### config.mk
export PLATFORM = ihp-sg13g2
export DESIGN_NAME = kf_hv_serializer_flat
export DESIGN_NICKNAME = d
export VERILOG_FILES = /design/src/rtl/kf_hdc_pkg.sv /design/src/rtl/kf_hv_serializer_if.sv /design/src/rtl/kf_hv_word_buffer.sv /design/src/rtl/kf_hv_serializer.sv /design/src/flat_wrapper.sv
export SDC_FILE = /design/constraint.sdc
export NUM_CORES = 1
export LEC_CHECK = 0
export ABC_AREA = 1
export BUFFER_PORTS_ARGS = -buffer_cell sg13g2_buf_2
export CAP_MARGIN = 20
export CORE_AREA = 17 17 129 242
export DETAILED_ROUTE_END_ITERATION = 8
export DIE_AREA = 0 0 146 259
export GPL_TIMING_DRIVEN = 0
export PLACE_DENSITY = 0.86
export SLEW_MARGIN = 10
export SYNTH_ARGS = -nofsm -noshare
export SYNTH_HDL_FRONTEND = slang
export SYNTH_SLANG_ARGS = --single-unit
### constraint.sdc
create_clock -name clk -period 1.7 [get_ports clk]
set_clock_uncertainty 0.1 [all_clocks]
set_input_delay 0.085 -clock clk [delete_from_list [all_inputs] [get_ports clk]]
set_output_delay 0.085 -clock clk [all_outputs]
set_load 0.05 [all_outputs]
### src/rtl/kf_hdc_pkg.sv
`default_nettype none
// ============================================================================
//  Module      : kf_hdc_pkg
//  Description : Shared hyperdimensional-computing types and defaults used by
//                the bit-serial hypervector datapath.
//  Revision    : 1.0 - initial release
// ============================================================================
package kf_hdc_pkg;

   localparam int HYPERVEC_DIM_DEFAULT = 8192;

   // Serializer control states
   typedef enum logic [1:0] {
      ST_IDLE   = 2'd0,   // shift register empty, stream index at 0
      ST_STREAM = 2'd1,   // shift register holds data
      ST_STARVE = 2'd2    // shift register empty mid-vector
   } ser_state_t;

   typedef logic [$clog2(HYPERVEC_DIM_DEFAULT)-1:0] hv_idx_t;

endpackage
`default_nettype wire

### src/rtl/kf_hv_serializer_if.sv
`default_nettype none
// ============================================================================
//  Module      : kf_hv_serializer_if
//  Description : Word input handshake and serial bit output bundle of the
//                hypervector serializer.
//  Revision    : 1.0 - initial release
// ============================================================================
interface kf_hv_serializer_if
   import kf_hdc_pkg::*;
#(
   parameter int WORD_WIDTH   = 64,
   parameter int HYPERVEC_DIM = HYPERVEC_DIM_DEFAULT
);
   logic [WORD_WIDTH-1:0]           word_data;
   logic                            word_valid;
   logic                            word_ready;
   logic                            bit_en;
   logic                            abort;
   logic                            bit_out;
   logic                            bit_valid;
   logic                            bit_start;
   logic                            bit_last;
   logic                            vec_done;
   logic                            underrun;
   logic                            busy;
   logic [$clog2(HYPERVEC_DIM)-1:0] stream_idx;

   // Word source / bit sink side
   modport master (
      output word_data, word_valid, bit_en, abort,
      input  word_ready, bit_out, bit_valid, bit_start, bit_last,
             vec_done, underrun, busy, stream_idx
   );

   // Serializer side
   modport slave (
      input  word_data, word_valid, bit_en, abort,
      output word_ready, bit_out, bit_valid, bit_start, bit_last,
             vec_done, underrun, busy, stream_idx
   );
endinterface
`default_nettype wire

### src/rtl/kf_hv_word_buffer.sv
`default_nettype none
// ============================================================================
//  Module      : kf_hv_word_buffer
//  Description : Single-entry holding register with skid behaviour: it can
//                take a new word in the same cycle its current word leaves.
//  Revision    : 1.0 - initial release
// ============================================================================
module kf_hv_word_buffer #(
   parameter int WIDTH = 64
) (
   input  wire logic             clk,
   input  wire logic             rst_n,
   input  wire logic             i_flush,
   input  wire logic             i_push_valid,
   input  wire logic [WIDTH-1:0] i_push_data,
   output logic                  o_push_ready,
   input  wire logic             i_pop,
   output logic                  o_pop_valid,
   output logic [WIDTH-1:0]      o_pop_data
);
   logic             r_full;
   logic [WIDTH-1:0] r_data;

   assign o_push_ready = !r_full || i_pop;
   assign o_pop_valid  = r_full;
   assign o_pop_data   = r_data;

   // Occupancy and data: flush beats push, push (possibly with pop) beats pop
   always_ff @(posedge clk or negedge rst_n) begin
      if (!rst_n) begin
         r_full <= 1'b0;
         r_data <= '0;
      end else if (i_flush) begin
         r_full <= 1'b0;
      end else if (i_push_valid) begin
         r_full <= 1'b1;
         r_data <= i_push_data;
      end else if (i_pop) begin
         r_full <= 1'b0;
      end
   end
endmodule
`default_nettype wire

### src/rtl/kf_hv_serializer.sv
`default_nettype none
// ============================================================================
//  Module      : kf_hv_serializer
//  Description : Word-parallel to bit-serial hypervector transmitter with
//                start/last/done framing and starvation detection.
//  Revision    : 1.0 - initial release
// ============================================================================
module kf_hv_serializer
   import kf_hdc_pkg::*;
#(
   parameter int HYPERVEC_DIM = HYPERVEC_DIM_DEFAULT,
   parameter int WORD_WIDTH   = 64
) (
   input  wire logic          clk,
   input  wire logic          rst_n,
   kf_hv_serializer_if.slave  s_bus
);
   localparam int WORDS_PER_VEC = HYPERVEC_DIM / WORD_WIDTH;
   localparam int c_cnt_w       = $clog2(WORD_WIDTH);
   localparam int c_idx_w       = $clog2(HYPERVEC_DIM);
   localparam logic [c_cnt_w-1:0] c_bcnt_last = c_cnt_w'(WORD_WIDTH - 1);
   localparam logic [c_idx_w-1:0] c_idx_last  = c_idx_w'(HYPERVEC_DIM - 1);

   generate
      if ((WORD_WIDTH < 2) || ((WORD_WIDTH & (WORD_WIDTH - 1)) != 0)) begin : g_bad_word_width
         $error("kf_hv_serializer: WORD_WIDTH must be a power of two >= 2");
      end
      if ((WORDS_PER_VEC < 1) || (WORDS_PER_VEC * WORD_WIDTH != HYPERVEC_DIM)) begin : g_bad_dim
         $error("kf_hv_serializer: HYPERVEC_DIM must be a multiple of WORD_WIDTH");
      end
   endgenerate

   ser_state_t              r_state;
   ser_state_t              w_state_next;
   logic [WORD_WIDTH-1:0]   r_sr;
   logic [c_cnt_w-1:0]      r_bcnt;
   logic [c_idx_w-1:0]      r_idx;
   logic                    r_vec_done;
   logic                    r_underrun;
   logic                    r_live;

   logic                    w_consume, w_word_end, w_sr_free, w_sr_load;
   logic                    w_hs, w_direct, w_word_ready;
   logic                    w_hb_full, w_hb_pop, w_hb_push_ready;
   logic [WORD_WIDTH-1:0]   w_hb_data;
   logic [c_idx_w-1:0]      w_idx_next;
   logic                    w_bit_valid, w_bit_start, w_bit_last, w_busy;

   // A bit leaves only when presented and the sink advances; the SR is free
   // to reload when its final bit leaves, or when empty and the sink is live.
   assign w_consume    = (r_state == ST_STREAM) && s_bus.bit_en;
   assign w_word_end   = w_consume && (r_bcnt == c_bcnt_last);
   assign w_sr_free    = w_word_end || ((r_state != ST_STREAM) && s_bus.bit_en);
   assign w_hb_pop     = w_sr_free && w_hb_full && !s_bus.abort;
   assign w_word_ready = r_live && !s_bus.abort && w_hb_push_ready;
   assign w_hs         = s_bus.word_valid && w_word_ready;
   assign w_direct     = w_hs && w_sr_free && !w_hb_full;
   assign w_sr_load    = w_sr_free && (w_hb_full || w_hs);
   assign w_idx_next   = (r_idx == c_idx_last) ? '0 : r_idx + 1'b1;

   kf_hv_word_buffer #(.WIDTH(WORD_WIDTH)) u_hb (
      .clk          (clk),
      .rst_n        (rst_n),
      .i_flush      (s_bus.abort),
      .i_push_valid (w_hs && !w_direct),
      .i_push_data  (s_bus.word_data),
      .o_push_ready (w_hb_push_ready),
      .i_pop        (w_hb_pop),
      .o_pop_valid  (w_hb_full),
      .o_pop_data   (w_hb_data)
   );

   // Holds word_ready low until the first edge after reset release
   always_ff @(posedge clk or negedge rst_n) begin
      if (!rst_n) r_live <= 1'b0;
      else        r_live <= 1'b1;
   end

   // State register
   always_ff @(posedge clk or negedge rst_n) begin
      if (!rst_n) r_state <= ST_IDLE;
      else        r_state <= w_state_next;
   end

   // Next state: abort flushes, any reload streams, an unrefilled word end
   // idles on a vector boundary and starves otherwise
   always_comb begin
      w_state_next = r_state;
      if (s_bus.abort)     w_state_next = ST_IDLE;
      else if (w_sr_load)  w_state_next = ST_STREAM;
      else if (w_word_end) w_state_next = (w_idx_next == '0) ? ST_IDLE : ST_STARVE;
   end

   // Framing and status decoded from state and stream index
   always_comb begin
      w_bit_valid = (r_state == ST_STREAM);
      w_bit_start = w_bit_valid && (r_idx == '0);
      w_bit_last  = w_bit_valid && (r_idx == c_idx_last);
      w_busy      = (r_idx != '0) || (r_state == ST_STREAM) || w_hb_full;
   end

   // Shift register, counters and one-cycle event pulses
   always_ff @(posedge clk or negedge rst_n) begin
      if (!rst_n) begin
         r_sr       <= '0;
         r_bcnt     <= '0;
         r_idx      <= '0;
         r_vec_done <= 1'b0;
         r_underrun <= 1'b0;
      end else if (s_bus.abort) begin
         r_sr       <= '0;
         r_bcnt     <= '0;
         r_idx      <= '0;
         r_vec_done <= 1'b0;
         r_underrun <= 1'b0;
      end else begin
         r_vec_done <= w_consume && (r_idx == c_idx_last);
         r_underrun <= w_word_end && !w_sr_load && (w_idx_next != '0);
         if (w_consume) r_idx <= w_idx_next;
         if (w_sr_load) begin
            r_sr   <= w_hb_full ? w_hb_data : s_bus.word_data;
            r_bcnt <= '0;
         end else if (w_consume) begin
            r_sr   <= r_sr >> 1;
            r_bcnt <= r_bcnt + 1'b1;
         end
      end
   end

   assign s_bus.word_ready = w_word_ready;
   assign s_bus.bit_out    = r_sr[0];
   assign s_bus.bit_valid  = w_bit_valid;
   assign s_bus.bit_start  = w_bit_start;
   assign s_bus.bit_last   = w_bit_last;
   assign s_bus.vec_done   = r_vec_done;
   assign s_bus.underrun   = r_underrun;
   assign s_bus.busy       = w_busy;
   assign s_bus.stream_idx = r_idx;
endmodule
`default_nettype wire

### src/flat_wrapper.sv
// flat-port wrapper written by rule: the top's interface ports become plain ports
module kf_hv_serializer_flat import kf_hdc_pkg::*;
#(
   parameter int HYPERVEC_DIM = HYPERVEC_DIM_DEFAULT,
   parameter int WORD_WIDTH   = 64
)
  (clk, rst_n, s_bus_word_data, s_bus_word_valid, s_bus_bit_en, s_bus_abort, s_bus_word_ready, s_bus_bit_out, s_bus_bit_valid, s_bus_bit_start, s_bus_bit_last, s_bus_vec_done, s_bus_underrun, s_bus_busy, s_bus_stream_idx);
  kf_hv_serializer_if #(.WORD_WIDTH(WORD_WIDTH), .HYPERVEC_DIM(HYPERVEC_DIM)) s_bus_i ();
  input  wire logic clk;
  input  wire logic rst_n;
  input wire logic [$bits(s_bus_i.word_data)-1:0] s_bus_word_data;
  input wire logic [$bits(s_bus_i.word_valid)-1:0] s_bus_word_valid;
  input wire logic [$bits(s_bus_i.bit_en)-1:0] s_bus_bit_en;
  input wire logic [$bits(s_bus_i.abort)-1:0] s_bus_abort;
  output wire logic [$bits(s_bus_i.word_ready)-1:0] s_bus_word_ready;
  output wire logic [$bits(s_bus_i.bit_out)-1:0] s_bus_bit_out;
  output wire logic [$bits(s_bus_i.bit_valid)-1:0] s_bus_bit_valid;
  output wire logic [$bits(s_bus_i.bit_start)-1:0] s_bus_bit_start;
  output wire logic [$bits(s_bus_i.bit_last)-1:0] s_bus_bit_last;
  output wire logic [$bits(s_bus_i.vec_done)-1:0] s_bus_vec_done;
  output wire logic [$bits(s_bus_i.underrun)-1:0] s_bus_underrun;
  output wire logic [$bits(s_bus_i.busy)-1:0] s_bus_busy;
  output wire logic [$bits(s_bus_i.stream_idx)-1:0] s_bus_stream_idx;
  assign s_bus_i.word_data = s_bus_word_data;
  assign s_bus_i.word_valid = s_bus_word_valid;
  assign s_bus_i.bit_en = s_bus_bit_en;
  assign s_bus_i.abort = s_bus_abort;
  assign s_bus_word_ready = s_bus_i.word_ready;
  assign s_bus_bit_out = s_bus_i.bit_out;
  assign s_bus_bit_valid = s_bus_i.bit_valid;
  assign s_bus_bit_start = s_bus_i.bit_start;
  assign s_bus_bit_last = s_bus_i.bit_last;
  assign s_bus_vec_done = s_bus_i.vec_done;
  assign s_bus_underrun = s_bus_i.underrun;
  assign s_bus_busy = s_bus_i.busy;
  assign s_bus_stream_idx = s_bus_i.stream_idx;
  kf_hv_serializer #(.HYPERVEC_DIM(HYPERVEC_DIM), .WORD_WIDTH(WORD_WIDTH)) u_core (.clk(clk), .rst_n(rst_n), .s_bus(s_bus_i));
endmodule
* Word-level counts from Yosys, hierarchy flattened *
Index checks and enable logic that the tools add are counted.

word-level totals
  input bits = 69
  latch bits = 0
  output and inout port bits = 21
  bits in registers = 153
  bits in writable memories = 0
  memories = 0
  memory bits (read-only) = 0
  logic and storage cells = 70

cells by class
  multipliers = 0
  divide/modulo/power cells = 0
  add/sub/neg operators = 2
  multiplexer cells = 19
  shift operators = 0
  bitwise operators = 1
  reduce and logical (&&, ||, !) cells = 35
  equality and inequality tests = 4
  magnitude comparators = 0

operators with widths
  operator                                       number
  two-way mux 64 bit                             4
  two-way mux 13 bit                             3
  zero test 13 bit                               2
  nonzero test 13 bit                            2
  two-way mux 6 bit                              3
  logical AND 1 bit                              17
  adder 13 x 1 -> 13 bit, second input constant  1
  == test 13 bit, second input constant          1
  nonzero test 3 bit                             3
  two-way mux 2 bit                              4
  adder 6 x 1 -> 6 bit, second input constant    1
  == test 6 bit, second input constant           1
  logical OR 1 bit                               5
  two-way mux 1 bit                              5
  zero test 1 bit                                4
  == test 2 x 1 -> 1 bit, second input constant  1
  != test 2 x 1 -> 1 bit, second input constant  1
  AND reduction 2 bit                            1
  nonzero test 2 bit                             1
  NOT 1 bit                                      1

* Logic depth before layout (Yosys ltp) *
Gate-level depths: netlist of run 1.

  word-level depth = 15
  gate-level depth with buffers = 16

* By module *
From an unflattened synthesis of run 1, not the netlist that was laid out.

second synthesis, totals
  cells, all modules = 882
  area total of the unflattened synthesis = 13999.9 um^2

by module, submodules not included
  module             area an instance (um^2)  times used  sequential area each (um^2)  cells an instance
  kf_hv_serializer   8995.8                   1           4311.0                       598
  kf_hv_word_buffer  5004.1                   1           3184.3                       284

* Least setup slack after synthesis of run 1 *
Ideal clock, no wire load.

  path kind = reg-to-output
  start point = register u_core.r_idx[0] (netlist: u_core.s_bus.stream_idx[0])
  end point = output s_bus_bit_last
  required time = 1.515 ns
  arrival time = 1.580 ns
  buffers on the path = 0
  setup slack = -0.065 ns
  stages on the path, launching flop included = 9
  cell sequence = dfrbpq_1 -> nand3_1 -> nor2_2 -> nand4_1 -> nor2_2 -> nand2_2 -> inv_4 -> nand4_1 -> nor2_1

on the way
  word-level cells in the longest chain between the ends = 2

ends and longest elaborated chain
  item                    line                     source
  from (decl)             kf_hv_serializer.sv:37   logic [c_idx_w-1:0] r_idx;
  from (signal assigned)  kf_hv_serializer.sv:119  if (w_consume) r_idx <= w_idx_next;
  == test 13 bit          kf_hv_serializer.sv:98   w_bit_last = w_bit_valid && (r_idx == c_idx_last);
  logical AND 1 bit       kf_hv_serializer.sv:98
  to (decl)               flat_wrapper.sv:19       output wire logic [$bits(s_bus_i.bit_last)-1:0] s_bus_bit_last;

Every way passes these cells.

* Final worst setup path of run 1 *
  start point = register u_core.r_idx[2] (netlist: u_core.s_bus.stream_idx[2])
  end point = output s_bus_bit_last

The elaborated chain is that of the path after synthesis.

==> impl_metrics.yaml, run 1 <==
routing:
  wire_per_inst_um: 34.9
  route.metal3.wl_um: 17000
  top_layer: "Metal5"
  wirelength_metal2_um: 23300
  via_count: 9887
  viasPerCell: 7.15
  wl_metal4_um: 7900
  firstDrtPassIters: 7
  wl_um: 48200
  drc: 0
  first_iter_violations: 1074
  postRouteAntennaNets: 0
pwr:
  p_sw_uw: 2460
  seq_power_share: 0.499
  p_leak_uw: 0.486
  p_per_area_mw_per_mm2: 544
  internal_power_uw: 9080
  combPwrFrac: 0.136
  clkPwrFrac: 0.365
  swShare: 0.213
  peakVddDrop_uv: 9290
setup_path:
  worstSetupPathType: "reg -> out"
  cp.buffers_inverters: 5
  cp-end-kind: "output pin"
  cp_cell_sequence: "nand3_1, nor2_2, nand4_1, buf_2, nor2_2, buf_1, nand2_2, inv_4, nand4_1, buf_4, nor2_2, buf_8"
  critPathMaxFanout: 3
  cp_slowest_cell: "dfrbpq_2"
  max_stage_delay_ns: 0.20
  cp.arrival_ns: 1.76
  crit_path_frequent_cell: "nor2_2"
  worst-endpoint-required_ns: 1.51
  cp_top_family: "simple AND/OR/NAND/NOR gates"
  cp-start-kind: "register"
logic_synthesis:
  synth_cell_types: 26
  synth-seq-cells: 153
  synth_area_mm2: 0.0144
  ys_warn_count: 1
  synth_area_per_cell_um2: 14.3
  synth-simple-area-share: 0.257
  synth_cells: 1002
  ys_seq_area_frac: 0.522
  synthesis.nets: 1071
  synth_xor_xnor_area_share: 0.00404
  synth_comb_area_leader: "simple AND/OR/NAND/NOR gates"
  synth-compound-area-share: 0.139
  synth_mux_area_frac: 0
clock_network:
  clock_latency_ns: 0.38
  clkSlewWorstSetupHoldPaths_ns: 0.03
  clk_path_buf_depth: 3
  htree_levels: 5
  clockRootBuffer: "buf_8"
  clock-sinks: 153
  numCtsBuffers: 49
  cts_tree: "built"
timing:
  hold_viol_final: 0
  setup_viol_count_final: 73
  final.setup.worst_slack_ns: -0.248
  max_slew_margin: 0.880
  post-route-period-util: 1.15
  period_minus_slack_ns: 1.95
  rsz0062_at_grt: "yes"
  fmax_mhz: 513
  worst_slew_pin_slew_ns: 0.301
  fanout_violations: 1
  finalMaxSlewViolations: 0
job:
  maxCapViolCount: 0
layout:
  fillerInstances: 668
  final_layout_size_suffix_gt1_frac: 0.264
  area_delta_synth_final_pct: 47.5
  nets: 1447
  multi_input_comb_area_mm2: 0.00624
  register_area_mm2: 0.00751
  diodes: 0
  fin_cells: 1383
floorplanning:
  ios: 90
  dieHeight_um: 259
  placementRows: 59
  die-width_um: 146
  fp.dieArea_mm2: 0.0378
  taps: 0
  start_util: 0.578
  core_area_mm2: 0.0248
grt:
  grtUsageTotal: 0.138
  grt_pass1_vias: 8667
  overflow: 0
  grt_max_degree: 17
  antenna_found_initial: 0
  grt_pass1_wl_um: 59500
place:
  dp_slack_ns: -0.560
  dp_hpwl_um: 23400
  gp_congestion: 0.514
  numPortBuffers: 89
  dp_cells: 1183
run_status:
  status: "finished, violations left"
  failed_checks: "max-fanout violations, negative setup slack"
min_path:
  hp-class: "in -> reg"
-- power groups by stage --
stage	clock network, uW	registers (uW)	logic [uW]
after floorplan	0	5710	585
after global placement	0	5730	840
after detailed placement	0	5730	946
after CTS	4060	5700	1120
after global routing	4330	5780	1660
final	4200	5760	1570
-- flip-flops by register name, indices dropped and copies added, names as in the netlist --
name,cells
u_core.r_bcnt,6
u_core.u_hb.o_pop_data,64
u_core.s_bus.stream_idx,13
u_core.s_bus.underrun,1
u_core.r_state,2
u_core.r_live,1
u_core.s_bus.vec_done,1
u_core.u_hb.o_pop_valid,1
u_core.r_sr,64
-- cells in the mapped netlist, drive strengths merged --
| master | instances | area [um2] |
|---|---|---|
| nand2 | 219 | 1600 |
| a21oi | 73 | 662 |
| inv | 93 | 512 |
| nand4 | 6 | 65.3 |
| nor2 | 84 | 624 |
| o21ai | 145 | 1320 |
| nor3 | 6 | 54.4 |
| nand3b | 1 | 12.7 |
| nand2b | 62 | 562 |
| dfrbpq | 153 | 7500 |
| xnor2 | 3 | 43.5 |
| nand3 | 76 | 689 |
| tiehi | 1 | 7.26 |
| xor2 | 1 | 14.5 |
| a21o | 1 | 12.7 |
| and3 | 1 | 12.7 |
| and2 | 2 | 18.1 |
| buf | 70 | 610 |
| nor4 | 1 | 10.9 |
| nor2b | 4 | 36.3 |
-- cell type report --
class                   instances  share of cell area
plain buffers                  68              0.0514
clock buffers                  49              0.0710
clock inverters                 7             0.00180
inverters                      93              0.0244
multi-input cells             685               0.295
flip-flops and latches        153               0.355
tie cells                       1            0.000343
repair buffers                327               0.202
-- cells by family after synthesis --
group,count (synthesis)
buffers and inverters,163
and+or+nand+nor,462
xor gates and xnor gates,4
other,1
DFF,153
AOI/OAI and AO/OA,219
-- metrics by stage --
stage | hold slack, ns | total power [uW] | instance area, um2 | setup TNS (ns) | util
floorplan | 0.0820 | 6290 | 14400 | 0 | -
global placement | 0.177 | 6570 | 15200 | -85.07 | 0.611
detailed placement | 0.180 | 6680 | 15800 | -30.11 | 0.638
CTS | 0.0506 | 10900 | 19200 | -0.654 | 0.772
global route | 0.124 | 11800 | 21200 | -14.83 | 0.853
finish | 0.132 | 11500 | 21200 | -5.10 | 0.853
-- placed cells by master (no fill, tap or decap), types with 6 or more instances in the layout --
cell type and instances:
nor3_1 6, nand4_1 6, o21ai_1 145, a21oi_2 46, dfrbpq_2 10, buf_8 59, nor2_1 24, a21oi_1 27
buf_16 47, buf_2 113, dlygate4sd3_1 68, nand2_2 12, nor2_2 60, nand3_1 76, nand2_1 207, inv_1 96
buf_1 147, nand2b_1 62, dfrbpq_1 143, buf_4 10
-- metal layers --
metal   up-vias  GRT usage
Metal1     4120          -
Metal2     4743      0.384
Metal5        -          0
Metal3     1010      0.174
Metal4       14     0.0264
-- tightest hold or removal path, cell delays in order --
cell	delay (ns)
buf_2	0.07
buf_1	0.10
buf_1	0.23
nor3_1	0.09
-- timing repair --
item / in CTS / in global routing
setup endpoints to repair: 126 / 142
hold buffers: 68 / 0
pin swaps: 11 / 31
resized for setup: 70 / 238
hold endpoints to repair: 132 / 0
gates cloned: 0 / 0
setup buffers: 54 / 39
-- final timing paths --
| path | from | to | cells after the start | slack [ns] |
|---|---|---|---|---|
| min in group asynchronous | rst_n | u_core.u_hb.o_pop_valid | 3 | 0.35 |
| worst min register to register | u_core.u_hb.o_pop_data[25] | u_core.u_hb.o_pop_data[25] | 2 | 0.19 |
| worst min-delay path | s_bus_abort | u_core.s_bus.stream_idx[4] | 4 | 0.13 |
| worst max-delay path | u_core.s_bus.stream_idx[2] | s_bus_bit_last | 12 | -0.25 |
| worst max register to register | u_core.s_bus.stream_idx[2] | u_core.s_bus.stream_idx[9] | 18 | -0.23 |
| max in group asynchronous | rst_n | u_core.r_sr[22] | 6 | 0.44 |
Note: power is estimated with default switching activity, not from simulation.
==> run 2, diff against run 1 <==
--- a/config.mk
+++ b/config.mk
@@ -5,12 +5,11 @@
 export SDC_FILE = /design/constraint.sdc
 export NUM_CORES = 1
 export LEC_CHECK = 0
-export ABC_AREA = 1
 export BUFFER_PORTS_ARGS = -buffer_cell sg13g2_buf_2
-export CAP_MARGIN = 20
-export CORE_AREA = 17 17 129 242
+export CAP_MARGIN = 30
+export CORE_AREA = 17 17 131 246
 export DETAILED_ROUTE_END_ITERATION = 8
-export DIE_AREA = 0 0 146 259
+export DIE_AREA = 0 0 148 263
 export GPL_TIMING_DRIVEN = 0
 export PLACE_DENSITY = 0.86
 export SLEW_MARGIN = 10
==> impl_metrics.yaml, run 2 <==
run_status:
  status: "finished, violations left"
  failed_checks: "max-fanout violations"
layout:
  area_delta_synth_final_pct: 28.6
  diodes: 0
  final_layout_size_suffix_gt1_frac: 0.195
  final_common_cell: "mux2_1"
  nets: 1092
  final_cell_mix: "194 x mux2_1, 148 x dfrbpq_1, 124 x buf_2"
floorplanning:
  taps: 0
  dieHeight_um: 263
  fp.dieArea_mm2: 0.0389
  start_util: 0.581
  ios: 90
  placementRows: 60
  core_area_mm2: 0.0257
  die-width_um: 148
place:
  gp_congestion: 0.510
  dp_hpwl_um: 20900
  dp_slack_ns: -0.463
  numPortBuffers: 89
setup_path:
  cp_top_family: "buffers and inverters"
  cp-end-kind: "output pin"
  crit-reg2reg-capture: "u_core.r_sr[49]"
  reg2reg_depth: 8
  cp_cell_sequence: "buf_2, buf_2, buf_2, buf_2, buf_4, a21oi_2, buf_8"
  cp_slowest_cell: "dfrbpq_1"
  startpoint: "u_core.u_hb.o_pop_valid"
  cp.buffers_inverters: 6
  critPathMaxFanout: 8
  r2r_start: "u_core.u_hb.o_pop_valid"
  max_stage_delay_ns: 0.17
  crit_path_end: "s_bus_word_ready"
  worst-endpoint-required_ns: 1.51
  worstSetupPathType: "reg -> out"
  timing.reg2reg.setup_slack_ns: 0.10
  cp.arrival_ns: 1.46
  cp-start-kind: "register"
  worst-path-stages: 7
  crit_path_frequent_cell: "buf_2"
timing:
  hold_viol_final: 0
  setup_viol_count_final: 0
  worst_slew_pin_slew_ns: 0.297
  final.setup.worst_slack_ns: 0.0571
  max_slew_margin: 0.881
  post-route-period-util: 0.966
  fanout_violations: 1
  finalSetupTns_ns: 0
  finalMaxSlewViolations: 0
  period_minus_slack_ns: 1.64
  fmax_mhz: 609
  rsz0062_at_grt: "yes"
routing:
  viasPerCell: 6.74
  first_iter_violations: 602
  postRouteAntennaNets: 0
  via_count: 6927
  firstDrtPassIters: 5
  drc: 0
  wl_um: 32100
  wire_per_inst_um: 31.3
logic_synthesis:
  synth_ff_type: "dfrbpq_1"
  ys_warn_count: 1
  synthesis.nets: 791
  synth_cell_types: 32
  synthTopCellsByCount: "194 x mux2_1, 153 x dfrbpq_1, 71 x a21oi_1"
  synth_area_per_cell_um2: 20.7
  ys_top_cells_by_area: "dfrbpq_1 50%, mux2_1 24%, nand3b_1 5.9%, a21oi_1 4.3%, o21ai_1 4.2%"
  yosysMostFrequentCell: "mux2_1"
  synth-seq-cells: 153
  netlist.area_leader.share: 0.502
  synth_area_mm2: 0.0149
  ys_seq_area_frac: 0.502
  synth_cells: 722
  yosys.area.top_type: "dfrbpq_1"
clock_network:
  cts_tree: "built"
  htree_levels: 5
  clock_latency_ns: 0.38
  clockRootBuffer: "buf_8"
  clock-sinks: 153
  numCtsBuffers: 49
  clk_path_buf_depth: 3
  clkSlewWorstSetupHoldPaths_ns: 0.03
pwr:
  peakVddDrop_uv: 5510
  total_power_uw: 10800
  p_leak_uw: 0.600
  p_per_area_mw_per_mm2: 564
grt:
  antenna_found_initial: 0
  grt_pass1_wl_um: 50100
  overflow: 0
  grtUsageTotal: 0.113
  grt_pass1_vias: 7076
  grt_max_degree: 17
job:
  maxCapViolCount: 0
min_path:
  hp-class: "in -> async"
run 2: changes by cell type after synthesis, moves of 57 or more:
cell	delta
o21ai_1	-76
inv_1	-82
mux2_1	+194
nand2_1	-206
nand3_1	-70
nor2_1	-57
nand3b_1	+68
nand2b_1	-60
run 2: worst min path at each step:
stage / from / end / depth (start not counted) / slack, ns
floorplan: rst_n / u_core.r_bcnt[0] / 0 / 0.08
global placement: s_bus_word_data[60] / u_core.u_hb.o_pop_data[60] / 2 / 0.18
detailed placement: s_bus_word_data[18] / u_core.u_hb.o_pop_data[18] / 2 / 0.18
CTS: rst_n / u_core.u_hb.o_pop_data[4] / 3 / 0.14
global route: s_bus_word_data[61] / u_core.u_hb.o_pop_data[61] / 3 / 0.15
finish: rst_n / u_core.u_hb.o_pop_data[4] / 3 / 0.14
run 2: repair_timing:
action / 4_1_cts / 5_1_grt
gates resized for setup: 22 / 13
setup endpoints to repair: 56 / 77
pin swaps: 2 / 4
setup buffers: 7 / 3
hold endpoints to repair: 133 / 0
hold buffers: 66 / 0
run 2: through the flow:
| step | instance area, um2 | hold WS [ns] | util | std cells |
|---|---|---|---|---|
| floorplan | 14900 | 0.0820 | - | 722 |
| global placement | 15700 | 0.183 | 0.612 | 811 |
| detailed placement | 16300 | 0.185 | 0.636 | 896 |
| CTS | 19100 | 0.143 | 0.744 | 1025 |
| global route | 19200 | 0.145 | 0.746 | 1028 |
| finish | 19200 | 0.145 | 0.746 | 1028 |
run 2: where the power goes:
group,switching (uW),internal (uW)
Clock,1250,2800
Sequential,173,5490
Combinational,459,632
run 2: cell type report:
type	instances	area [um2]
plain buffers	67	840
clock buffers	49	1500
clock inverters	7	38.1
fillers	941	6510
inverters	10	54.4
multi-input cells	491	6560
flip-flops and latches	153	7500
tie cells	1	7.26
repair buffers	250	2670
run 2: tightest hold or removal path: cells and delay by family:
kind,cells,cell delay [ns]
buffers and inverters,3,0.39
run 2: kinds of logic after synthesis:
logic type	share of synthesized area
buf+inv	0.0578
other cells	0.000487
xor+xnor	0.0117
simple gates	0.104
compound gates	0.0867
mux	0.237
flops	0.502
run 2: per-layer routing:
layer,GRT usage,wire [um],up-vias
Metal1,-,-,3337
Metal2,0.311,17700,3314
Metal3,0.153,12500,276
Metal4,0.00752,1850,0
Metal5,0,0,-
